[config.mk]
export PLATFORM = asap7
export DESIGN_NAME = dp_regfile_port_arbiter_flat
export DESIGN_NICKNAME = d
export VERILOG_FILES = /design/src/rtl/dp_regfile_port_arbiter_if.sv /design/src/rtl/dp_regfile_port_arbiter.sv /design/src/flat_wrapper.sv
export SDC_FILE = /design/constraint.sdc
export NUM_CORES = 1
export LEC_CHECK = 0
export BUFFER_PORTS_ARGS = -buffer_cell BUFx2_ASAP7_75t_R
export CORE_ASPECT_RATIO = 0.6
export CORE_UTILIZATION = 60
export CORNER = BC
export CTS_CLUSTER_SIZE = 20
export DETAILED_ROUTE_END_ITERATION = 8
export GPL_ROUTABILITY_DRIVEN = 0
export GPL_TIMING_DRIVEN = 0
export PLACE_DENSITY = 0.91
export SETUP_SLACK_MARGIN = 10.0
export SYNTH_ARGS = -nofsm -noshare
export SYNTH_HDL_FRONTEND = slang
export SYNTH_SLANG_ARGS = --single-unit
[constraint.sdc]
# times in ps, capacitances in fF
create_clock -name clk -period 1010 [get_ports clk]
set_input_delay 101 -clock clk [delete_from_list [all_inputs] [get_ports clk]]
set_output_delay 101 -clock clk [all_outputs]
set_load 1 [all_outputs]
[src/rtl/dp_regfile_port_arbiter_if.sv]
// Requester-side bus of the register-file port arbiter: per-requester
// access request, grant and read return, packed one slice per requester.
interface dp_regfile_port_arbiter_if #(
  parameter int NUM_REQ     = 4,
  parameter int RAM_A_WIDTH = 10,
  parameter int RAM_D_WIDTH = 8
);
  logic [NUM_REQ-1:0]                  req;
  logic [NUM_REQ-1:0]                  we;
  logic [NUM_REQ-1:0][RAM_A_WIDTH-1:0] addr;
  logic [NUM_REQ-1:0][RAM_D_WIDTH-1:0] wdata;
  logic [NUM_REQ-1:0]                  gnt;
  logic [NUM_REQ-1:0]                  rvalid;
  logic [NUM_REQ-1:0][RAM_D_WIDTH-1:0] rdata;

  modport master (output req, we, addr, wdata, input gnt, rvalid, rdata);
  modport slave  (input req, we, addr, wdata, output gnt, rvalid, rdata);
endinterface

[src/rtl/dp_regfile_port_arbiter.sv]
// Two-port register-file arbiter with rotating priority, conflict-free port
// pairing, and a clear sequencer that zeroes the file after reset or on clr.

module dp_regfile_port_arbiter_ret #(
  parameter int DW = 8
) (
  input  logic          clk,
  input  logic          rst,
  input  logic          hit_a_i,
  input  logic          hit_b_i,
  input  logic [DW-1:0] dout_a_i,
  input  logic [DW-1:0] dout_b_i,
  output logic          rvalid_o,
  output logic [DW-1:0] rdata_o
);
  logic          rvalid_q;
  logic [DW-1:0] rdata_q;

  always_ff @(posedge clk or negedge rst) begin
    if (!rst) begin
      rvalid_q <= 1'b0;
      rdata_q  <= '0;
    end else begin
      rvalid_q <= hit_a_i | hit_b_i;
      if (hit_a_i)      rdata_q <= dout_a_i;
      else if (hit_b_i) rdata_q <= dout_b_i;
    end
  end

  assign rvalid_o = rvalid_q;
  assign rdata_o  = rdata_q;
endmodule

module dp_regfile_port_arbiter #(
  parameter int NUM_REQ     = 4,
  parameter int RAM_SIZE    = 1024,
  parameter int RAM_A_WIDTH = 10,
  parameter int RAM_D_WIDTH = 8
) (
  input  logic                   clk,
  input  logic                   rst,
  input  logic                   clr,
  output logic                   init_done,
  dp_regfile_port_arbiter_if.slave rq,
  output logic [RAM_A_WIDTH-1:0] rf_addr_a,
  output logic [RAM_A_WIDTH-1:0] rf_addr_b,
  output logic [RAM_D_WIDTH-1:0] rf_din_a,
  output logic [RAM_D_WIDTH-1:0] rf_din_b,
  output logic                   rf_we_a,
  output logic                   rf_we_b,
  input  logic [RAM_D_WIDTH-1:0] rf_dout_a,
  input  logic [RAM_D_WIDTH-1:0] rf_dout_b
);
  localparam int AW = RAM_A_WIDTH;
  localparam int DW = RAM_D_WIDTH;
  localparam int PW = $clog2(NUM_REQ);
  localparam logic [AW:0] SIZE = (AW+1)'(RAM_SIZE);

  typedef enum logic {INIT, RUN} state_e;

  state_e        state_q;
  logic [AW:0]   cnt_q, cnt_p1, cnt_p2;
  logic [PW-1:0] ptr_q, idx_a, idx_b, scan, rd_idx_a_q, rd_idx_b_q;
  logic          gv_a, gv_b, stop;
  logic          rd_a_q, rd_b_q, init_done_q;
  logic [AW-1:0] rf_addr_a_q, rf_addr_b_q;
  logic [DW-1:0] rf_din_a_q, rf_din_b_q;
  logic          rf_we_a_q, rf_we_b_q;
  logic [NUM_REQ-1:0]         gnt_c, rv;
  logic [NUM_REQ-1:0][DW-1:0] rd;

  assign cnt_p1 = cnt_q + (AW+1)'(1);
  assign cnt_p2 = cnt_q + (AW+1)'(2);

  // Port B may only take a second requester whose access cannot collide with
  // A's; the first collision stops the scan so priority order is preserved.
  always_comb begin
    gv_a  = 1'b0;
    gv_b  = 1'b0;
    stop  = 1'b0;
    idx_a = '0;
    idx_b = '0;
    scan  = '0;
    gnt_c = '0;
    if (state_q == RUN && !clr) begin
      for (int k = 0; k < NUM_REQ; k++) begin
        scan = ptr_q + PW'(k);
        if (rq.req[scan] && ({1'b0, rq.addr[scan]} < SIZE) && !stop && !gv_b) begin
          if (!gv_a) begin
            gv_a  = 1'b1;
            idx_a = scan;
          end else if (rq.addr[scan] != rq.addr[idx_a] || (!rq.we[scan] && !rq.we[idx_a])) begin
            gv_b  = 1'b1;
            idx_b = scan;
          end else begin
            stop = 1'b1;
          end
        end
      end
      if (gv_a) gnt_c[idx_a] = 1'b1;
      if (gv_b) gnt_c[idx_b] = 1'b1;
    end
  end

  always_ff @(posedge clk or negedge rst) begin
    if (!rst) begin
      state_q     <= INIT;
      cnt_q       <= '0;
      ptr_q       <= '0;
      init_done_q <= 1'b0;
      rf_addr_a_q <= '0;
      rf_addr_b_q <= '0;
      rf_din_a_q  <= '0;
      rf_din_b_q  <= '0;
      rf_we_a_q   <= 1'b0;
      rf_we_b_q   <= 1'b0;
      rd_a_q      <= 1'b0;
      rd_b_q      <= 1'b0;
      rd_idx_a_q  <= '0;
      rd_idx_b_q  <= '0;
    end else begin
      case (state_q)
        INIT: begin
          rf_we_a_q   <= 1'b1;
          rf_addr_a_q <= cnt_q[AW-1:0];
          rf_din_a_q  <= '0;
          rf_we_b_q   <= (cnt_p1 < SIZE);
          rf_addr_b_q <= cnt_p1[AW-1:0];
          rf_din_b_q  <= '0;
          rd_a_q      <= 1'b0;
          rd_b_q      <= 1'b0;
          cnt_q       <= cnt_p2;
          if (cnt_p2 >= SIZE) begin
            state_q     <= RUN;
            init_done_q <= 1'b1;
          end
        end
        RUN: begin
          rf_we_a_q   <= gv_a & rq.we[idx_a];
          rf_addr_a_q <= gv_a ? rq.addr[idx_a]  : '0;
          rf_din_a_q  <= gv_a ? rq.wdata[idx_a] : '0;
          rf_we_b_q   <= gv_b & rq.we[idx_b];
          rf_addr_b_q <= gv_b ? rq.addr[idx_b]  : '0;
          rf_din_b_q  <= gv_b ? rq.wdata[idx_b] : '0;
          rd_a_q      <= gv_a & ~rq.we[idx_a];
          rd_b_q      <= gv_b & ~rq.we[idx_b];
          rd_idx_a_q  <= idx_a;
          rd_idx_b_q  <= idx_b;
          if (gv_b)      ptr_q <= idx_b + PW'(1);
          else if (gv_a) ptr_q <= idx_a + PW'(1);
          if (clr) begin
            state_q     <= INIT;
            cnt_q       <= '0;
            init_done_q <= 1'b0;
          end
        end
        default: state_q <= INIT;
      endcase
    end
  end

  // Read returns keep draining through a clr; only rst discards them.
  for (genvar g = 0; g < NUM_REQ; g++) begin : g_ret
    dp_regfile_port_arbiter_ret #(.DW(DW)) u_ret (
      .clk      (clk),
      .rst      (rst),
      .hit_a_i  (rd_a_q && rd_idx_a_q == PW'(g)),
      .hit_b_i  (rd_b_q && rd_idx_b_q == PW'(g)),
      .dout_a_i (rf_dout_a),
      .dout_b_i (rf_dout_b),
      .rvalid_o (rv[g]),
      .rdata_o  (rd[g])
    );
  end

  assign rq.gnt     = gnt_c;
  assign rq.rvalid  = rv;
  assign rq.rdata   = rd;
  assign init_done  = init_done_q;
  assign rf_addr_a  = rf_addr_a_q;
  assign rf_addr_b  = rf_addr_b_q;
  assign rf_din_a   = rf_din_a_q;
  assign rf_din_b   = rf_din_b_q;
  assign rf_we_a    = rf_we_a_q;
  assign rf_we_b    = rf_we_b_q;
endmodule

[src/flat_wrapper.sv]
// flat-port wrapper written by rule: the top's interface ports become plain ports
module dp_regfile_port_arbiter_flat 
#(
  parameter int NUM_REQ     = 4,
  parameter int RAM_SIZE    = 1024,
  parameter int RAM_A_WIDTH = 10,
  parameter int RAM_D_WIDTH = 8
)
  (clk, rst, clr, init_done, rf_addr_a, rf_addr_b, rf_din_a, rf_din_b, rf_we_a, rf_we_b, rf_dout_a, rf_dout_b, rq_req, rq_we, rq_addr, rq_wdata, rq_gnt, rq_rvalid, rq_rdata);
  dp_regfile_port_arbiter_if #(.NUM_REQ(NUM_REQ), .RAM_A_WIDTH(RAM_A_WIDTH), .RAM_D_WIDTH(RAM_D_WIDTH)) rq_i ();
  input  logic clk;
  input  logic rst;
  input  logic clr;
  output logic init_done;
  output logic [RAM_A_WIDTH-1:0] rf_addr_a;
  output logic [RAM_A_WIDTH-1:0] rf_addr_b;
  output logic [RAM_D_WIDTH-1:0] rf_din_a;
  output logic [RAM_D_WIDTH-1:0] rf_din_b;
  output logic rf_we_a;
  output logic rf_we_b;
  input  logic [RAM_D_WIDTH-1:0] rf_dout_a;
  input  logic [RAM_D_WIDTH-1:0] rf_dout_b;
  input wire logic [$bits(rq_i.req)-1:0] rq_req;
  input wire logic [$bits(rq_i.we)-1:0] rq_we;
  input wire logic [$bits(rq_i.addr)-1:0] rq_addr;
  input wire logic [$bits(rq_i.wdata)-1:0] rq_wdata;
  output wire logic [$bits(rq_i.gnt)-1:0] rq_gnt;
  output wire logic [$bits(rq_i.rvalid)-1:0] rq_rvalid;
  output wire logic [$bits(rq_i.rdata)-1:0] rq_rdata;
  assign rq_i.req = rq_req;
  assign rq_i.we = rq_we;
  assign rq_i.addr = rq_addr;
  assign rq_i.wdata = rq_wdata;
  assign rq_gnt = rq_i.gnt;
  assign rq_rvalid = rq_i.rvalid;
  assign rq_rdata = rq_i.rdata;
  dp_regfile_port_arbiter #(.NUM_REQ(NUM_REQ), .RAM_SIZE(RAM_SIZE), .RAM_A_WIDTH(RAM_A_WIDTH), .RAM_D_WIDTH(RAM_D_WIDTH)) u_core (.clk(clk), .rst(rst), .clr(clr), .init_done(init_done), .rq(rq_i), .rf_addr_a(rf_addr_a), .rf_addr_b(rf_addr_b), .rf_din_a(rf_din_a), .rf_din_b(rf_din_b), .rf_we_a(rf_we_a), .rf_we_b(rf_we_b), .rf_dout_a(rf_dout_a), .rf_dout_b(rf_dout_b));
endmodule
==> results of run 1 <==
==> power breakdown <==
part           leakage [nW]  switching (mW)  internal (mW)
Sequential             10.2          0.0136          0.129
Clock                  1.64          0.0486         0.0454
Combinational          84.9           0.235          0.205
==> sequential cells by signal, summed over array words and instances (netlist names), 2 cells and up <==
signal                       count
u_core.cnt_q                    10
u_core.g_ret.u_ret.rdata_o      32
u_core.g_ret.u_ret.rvalid_o      4
u_core.ptr_q                     2
u_core.rd_idx_a_q                2
u_core.rd_idx_b_q                2
u_core.rf_addr_a                10
u_core.rf_addr_b                10
u_core.rf_din_a                  8
u_core.rf_din_b                  8
==> final cells by class <==
cell class	instances	area, um2
buffer	122	9.623
clock buffer	13	1.735
clock inverter	3	0.2624
fill	1189	70.89
inverter	157	6.955
multi-input combinational	925	96.34
sequential	94	35.63
tap	88	2.566
tie	94	4.112
timing repair buffer	164	12.45
==> stage by stage <==
stage,hold WS [ps],instances
after CTS,48.08,1658
after global placement,48.48,1642
after global routing,49.88,1660
final,49.83,1660
after floorplan,42.57,1392
after detailed placement,48.42,1642
==> final timing paths <==
| path | to | from | cells past startpoint |
|---|---|---|---|
| min | u_core.rf_we_b | u_core.cnt_q[10] | 1 |
| max | rq_gnt[0] | u_core.ptr_q[0] | 15 |
| max reg2reg | u_core.rf_addr_b[5] | u_core.ptr_q[0] | 15 |
| max in group asynchronous | u_core.cnt_q[3] | rst | 3 |
| min in group asynchronous | u_core.rf_din_b[3] | rst | 1 |
| min reg2reg | u_core.rf_we_b | u_core.cnt_q[10] | 1 |
==> layer usage <==
metal  vias up  share of wire
M7           -              0
M6           0         0.0051
M5          32          0.036
M4         267           0.28
M3        2106           0.38
M2        7416           0.29
M1        5083              -
==> cell usage after synthesis, types with 2 or more instances <==
cell and number:
OR5x1 3, AO221x1 35, BUFx3 17, XOR2x2 6
AO21x1 160, AND4x1 16, AO33x2 2, OA21x2 119
DFFASRHQNx1 94, OA211x2 78, AOI211x1 10, NOR3x1 2
OAI22x1 7, AND3x1 97, AOI221x1 9, OR4x1 27
NOR2x1 27, AO211x2 14, AOI21x1 23, OR3x1 53
BUFx4f 6, MAJx2 2, AND2x2 58, BUFx2 96
OR2x2 32, NAND2x1 82, OAI21x1 16, AOI22x1 3
BUFx6f 3, XNOR2x2 7, INVx1 154, AO32x1 15
AO22x1 14
==> cells by family (layout without fill, tap and decap cells) <==
family,Yosys count,in the layout,synth area share
AO/OA/AOI/OAI,511,511,0.3910
other,1,94,0.0002943
flip-flops,94,94,0.2398
XOR/XNOR,13,13,0.01403
buffers and inverters,279,459,0.1116
AND/OR/NAND/NOR,399,399,0.2416
adder cells (fa/ha/maj),2,2,0.001766
==> impl_results.md, run 1 <==
- Clock root cell: BUFx4
- Max VDD drop: between 1 and 1.5 mV
- Wl on M2: roughly 1400 um
- Drt pass-1 iters: 4
- Top-level I/O count: 178
- Largest area contributor in the netlist: DFFASRHQNx1
- Setup violators final: 0
- CP bufs+invs: 5
- Worst setup EP type: output port
- Gr busiest metal: M2
- Dpl ws: between 400 and 500 ps
- Worst-Skew Late Latency: 50 ps
- Total gr overflow: 0
- Hold WC Path Type: reg2reg
- Post-CTS setup buffer count: 0
- Slowest cell delay on critical path: just over 50 ps
- Async S/R FF share, synth: 1.000
- Cells after Synth: about 1,300
- DR iter-0 viols: around 580
- Routing usage on M3: 0.2929
- Most frequent cells in the layout: 258 x BUFx2, 160 x AO21x1, 154 x INVx1
- Final WS setup: around 400 ps
- Core Util, Final: 0.7053
- Routed Antenna Nets: 0
- Most used cell along the critical path: BUFx2
- Commonest non-fill, non-tap cell in the layout: BUFx2
- Die Ht: 14.19 um
- Number of library cell types mapped by synthesis: 45
- Slew Limit Fails: 0
- Max Freq: 1.645 GHz
- Sequence of cells on the critical path: BUFx4f, INVx3, MAJx2, AO21x1, BUFx2, AOI211x1, OR4x1, OR5x1, OR4x1, AO22x2, OR2x2, AND2x2, BUFx2, AO33x2, BUFx2
- CP Class: reg2out
- CTS Buf Count: 9
- Largest net degree at the start of global routing: between 90 and 100
- CORE AREA: 240.6 um2
- Worst-margin pin slew: 79.77 ps
- M2 Resource Use GR: 0.4226
- Setup Total Neg Slack: 0 ps
- WP data arrival: 507 ps
- Port buffer count: roughly 160
- Crit Path Max Fanout: 10
- CTS tree: built
- Die area: roughly 320 um2
- Nets: about 1,700
- Vias in the first global route: about 13,000
- Area post-placement: approximately 170 um2
- Delay-heaviest family, CP: simple AND/OR/NAND/NOR gates
- # resized after CTS: 0
- Critical Path Source Type: flop
- Max cap viols: 0
- Ys flop type: DFFASRHQNx1
- Yosys warns: 1
- Tot Pwr: between 600 and 700 uW
- Via density: 8.978
- M3 WL post-DR: 1872 um
- Final Hold Fails: 0
- Worst rel slew slack: 0.7507
- Flops & latches, synth: 94
- Top cell type's share of synthesized area: 0.2398
- Reg2reg setup slack: 550 ps
- Share of layout cells above drive strength 1: 0.4008
- CTS Hold Bufs: 0
- Clk buf depth: 2
- Diodes inserted: 0
- Tot GR Track Use: 0.1792
- RSZ-0062 raised after global routing: false
- WL final: 4865 um
- Post-DP HPWL: about 3900 um
- Wire per inst: slightly below 3 um
- WL M4: approximately 1400 um
- Synthesized area: 148.6 um2
- Clk sinks: 94
- Fin crit share: 0.6020
- P&R area growth vs syn: 14.19%
- Vias: ~15,000
- Synth top area cells: DFFASRHQNx1 24%, AO21x1 9.4%, OA21x2 8.2%
- H-tree Lvls: 3
- Post-Syn Area per Cell: ~0.11 um2
- Seq/Total Area, Yosys: 0.2398
- Outcome: completed
- Reg clk slew, reported paths: between 20 and 25 ps
- GR Layer Usage M4: 0.1380
- CP Data Required Time: about 910 ps
- Finished Cell Area: approximately 170 um2
- Crit-path slowest cell: DFFASRHQNx1
- Minimum clock period: around 610 ps
- Leak: 96.73 nW
- Starting Density: 0.6177
- DRC: 0
- Row count: between 40 and 50
- Die Span X: roughly 22 um
- Clock skew: 4.057 ps
- First-pass GRT wire length: a little over 7000 um
- P per Cell Area: 3985 mW/mm2
No activity file was read; power rests on OpenSTA's default activity.
==> run 2, diff against run 1 <==
ABC_AREA = 1   (was default)
CORE_UTILIZATION = 53   (was 60)
PLACE_DENSITY = 0.85   (was 0.91)
clock period = 525 ps   (was 1010 ps; I/O delays follow)
==> run 2 against run 1 <==
Against the previous run:
- total power grew to 4.9 times the previous value
- synthesized cell count is 2.8% higher
- clock skew hardly changed
- area after synthesis is 0.83% lower
==> impl_results.md, run 2 <==
- Setup crit end: rq_gnt[3]
- Worst setup EP type: output port
- Worst Setup SP: u_core.ptr_q[0]
- Minimum clock period: 505.3 ps
- Reg2reg setup slack: 57 ps
- Die Ht: about 15 um
- CORE AREA: approximately 270 um2
- CP Class: reg2out
- Tot GR Track Use: 0.1502
- Synthesized area: about 150 um2
- Post-Syn Area per Cell: 0.1104 um2
- Clk sinks: 94
- RSZ-0062 raised after global routing: true
- Async S/R FF share, synth: 1.000
- Gr busiest metal: M2
- CTS Hold Bufs: 0
- Setup Total Neg Slack: 0 ps
- Drt pass-1 iters: 6
- Max Freq: 1.979 GHz
- Reg-to-Reg End: u_core.rf_addr_b[5]
- Reg clk slew, reported paths: between 15 and 20 ps
- Sequence of cells on the critical path: BUFx3, XOR2x2, OAI21x1, NAND2x2, BUFx3, AOI21x1, BUFx6f, BUFx4f, NAND2x1, AOI21x1, NOR2x1, XNOR2x2, NOR2x1, NAND2x1, NOR2x1, AOI21x1, AOI21x1, AOI21x1, BUFx6f, AO32x1, BUFx2
- Vias: about 14,000
- DRC: 0
- Routed Antenna Nets: 0
- Post-DP HPWL: between 3000 and 4000 um
- Fin crit share: 0.9624
- Diodes inserted: 0
- CTS tree: built
- Leak: ~100 nW
- Slowest cell delay on critical path: about 50 ps
- WP data arrival: 453 ps
- Row count: 47
- Synth top area cells: DFFASRHQNx1 24%, AO21x1 10%, NOR2x1 9.5%
- Wire per inst: ~2.6 um
- Vias in the first global route: ~12,000
- Finished Cell Area: ~170 um2
- Reg2reg start: u_core.ptr_q[0]
- Port buffer count: 162
- Hold WC Path Type: in2async
- Area post-placement: roughly 170 um2
- H-tree Lvls: 3
- Number of library cell types mapped by synthesis: 36
- Ys flop type: DFFASRHQNx1
- Die area: between 300 and 400 um2
- Share of layout cells above drive strength 1: 0.2845
- Crit-path slowest cell: DFFASRHQNx1
- Register area: 35.63 um2
- Total gr overflow: 0
- Max reg flops: 32
- Largest net degree at the start of global routing: 95
- Outcome: completed
- Most frequent cells in the layout: 231 x BUFx2, 209 x INVx1, 173 x AO21x1
- R2R cell count: 27
- Slew Limit Fails: 0
- Flops & latches, synth: 94
- Worst-Skew Late Latency: ~45 ps
- Largest area contributor in the netlist: DFFASRHQNx1
- Routing usage on M3: 0.2461
- Worst-margin pin slew: approximately 99 ps
- CTS Buf Count: 9
- Most used cell along the critical path: AOI21x1
- Clk buf depth: 2
- Max VDD drop: between 10 and 15 mV
- Clock skew: between 4 and 5 ps
- Via density: 7.934
- Final Hold Fails: 0
- Starting Density: 0.5403
- WL final: between 4000 and 5000 um
- Tot Pwr: between 3 and 4 mW
- Worst rel slew slack: 0.6917
- GR Layer Usage M4: 0.08557
- M2 Resource Use GR: 0.3845
- Seq/Total Area, Yosys: 0.2418
- Commonest non-fill, non-tap cell in the layout: BUFx2
- Nets: approximately 1,700
- Die Span X: around 24 um
- Synth top cells by count: 210 x INVx1, 173 x AO21x1, 160 x NOR2x1, 139 x NAND2x1, 118 x AOI21x1
- # fillers: ~1,500
- First-pass GRT wire length: around 6600 um
- Cells after Synth: 1,335
- Top cell type's share of synthesized area: 0.2418
- P per Cell Area: a little under 20,000 mW/mm2
- Clock root cell: BUFx8
- Critical Path Source Type: flop
- Crit Path Max Fanout: 10
- Setup violators final: 0
- P&R area growth vs syn: 17.38%
- Top-level I/O count: between 150 and 200
- Multi-input logic area: between 90 and 100 um2
- Max cap viols: 0
- DR iter-0 viols: slightly below 300
- Yosys warns: 1
- Most frequent cell after synthesis: INVx1
- CP Data Required Time: 473 ps
-- run 2: cell types whose count changed in the layout (fill, tap and decap cells not counted), moves of 53 or more --
cell	before	now
NOR2x1	27	158
AOI21x1	23	118
OAI21x1	16	93
OA211x2	78	3
AND3x1	97	25
NAND2x1	82	138
INVx1	154	209
OR3x1	53	0
-- run 2: critical path: cells and delay by family, from the launching register on --
kind	cells	cell delay, ps
AOI/OAI and AO/OA	7	109
xor gates and xnor gates	2	57
buffers and inverters	6	105
DFF	1	50
and+or+nand+nor	6	75
-- run 2: cell type report --
| class | instances | share of cell area |
|---|---|---|
| buffer | 95 | 0.05091 |
| clock buffer | 10 | 0.01045 |
| clock inverter | 6 | 0.007502 |
| inverter | 216 | 0.05588 |
| multi-input combinational | 929 | 0.5456 |
| sequential | 94 | 0.2060 |
| tap | 94 | 0.01585 |
| tie | 94 | 0.02377 |
| timing repair buffer | 187 | 0.08404 |
-- run 2: through the flow --
stage          hold slack (ps)  setup slack [ps]  utilization  cells
6_report                 15.73             19.75       0.6342   1725
5_1_grt                  15.36             5.778       0.6342   1725
4_1_cts                  21.52             10.85       0.6220   1705
3_5_place_dp             38.16             36.93       0.6086   1684
3_3_place_gp             37.90             39.70       0.6086   1684
2_1_floorplan            35.60             104.0            -   1428
-- run 2: worst min-delay path by stage --
stage                                           startpoint                                to  slack [ps]  cells past startpoint
after floorplan                                        rst                  u_core.cnt_q[10]          36                      0
after global placement    u_core.g_ret[3].u_ret.rdata_o[7]  u_core.g_ret[3].u_ret.rdata_o[7]          38                      1
after detailed placement  u_core.g_ret[3].u_ret.rdata_o[1]  u_core.g_ret[3].u_ret.rdata_o[1]          38                      1
after CTS                                     rq_wdata[22]                u_core.rf_din_b[6]          22                      3
after global routing                                   rst    u_core.g_ret[0].u_ret.rvalid_o          15                      1
final                                                  rst    u_core.g_ret[0].u_ret.rvalid_o          16                      1
-- run 2: where the power goes --
group,total (mW),internal [mW],switching [mW]
registers,0.343,0.309,0.0346
clock network,0.213,0.102,0.112
logic,2.78,1.12,1.65
total,3.33,1.53,1.80
-- run 2: logic make-up (layout without fill, tap and decap cells) --
group,count (synthesis),after routing,share of synthesized area
AOI/OAI and AO/OA,528,528,0.3848
xor gates and xnor gates,20,20,0.02177
other,1,94,0.0002968
DFF,94,94,0.2418
buffers and inverters,311,514,0.1186
and+or+nand+nor,381,381,0.2327
-- run 2: per-layer routing --
metal,wire length [um],vias to the layer above,part of all wire
M7,0,-,0
M3,1799,1546,0.40
M6,7,0,0.0016
M4,1024,191,0.23
M2,1523,7099,0.34
M1,-,4840,-
M5,133,10,0.030
-- run 2: what timing repair did --
action                                  in CTS  in global routing
pin swaps                                    2                 10
gates cloned                                 0                  2
endpoints found under the setup margin       3                  4
setup buffers                                5                 16
resized for setup                            4                 25
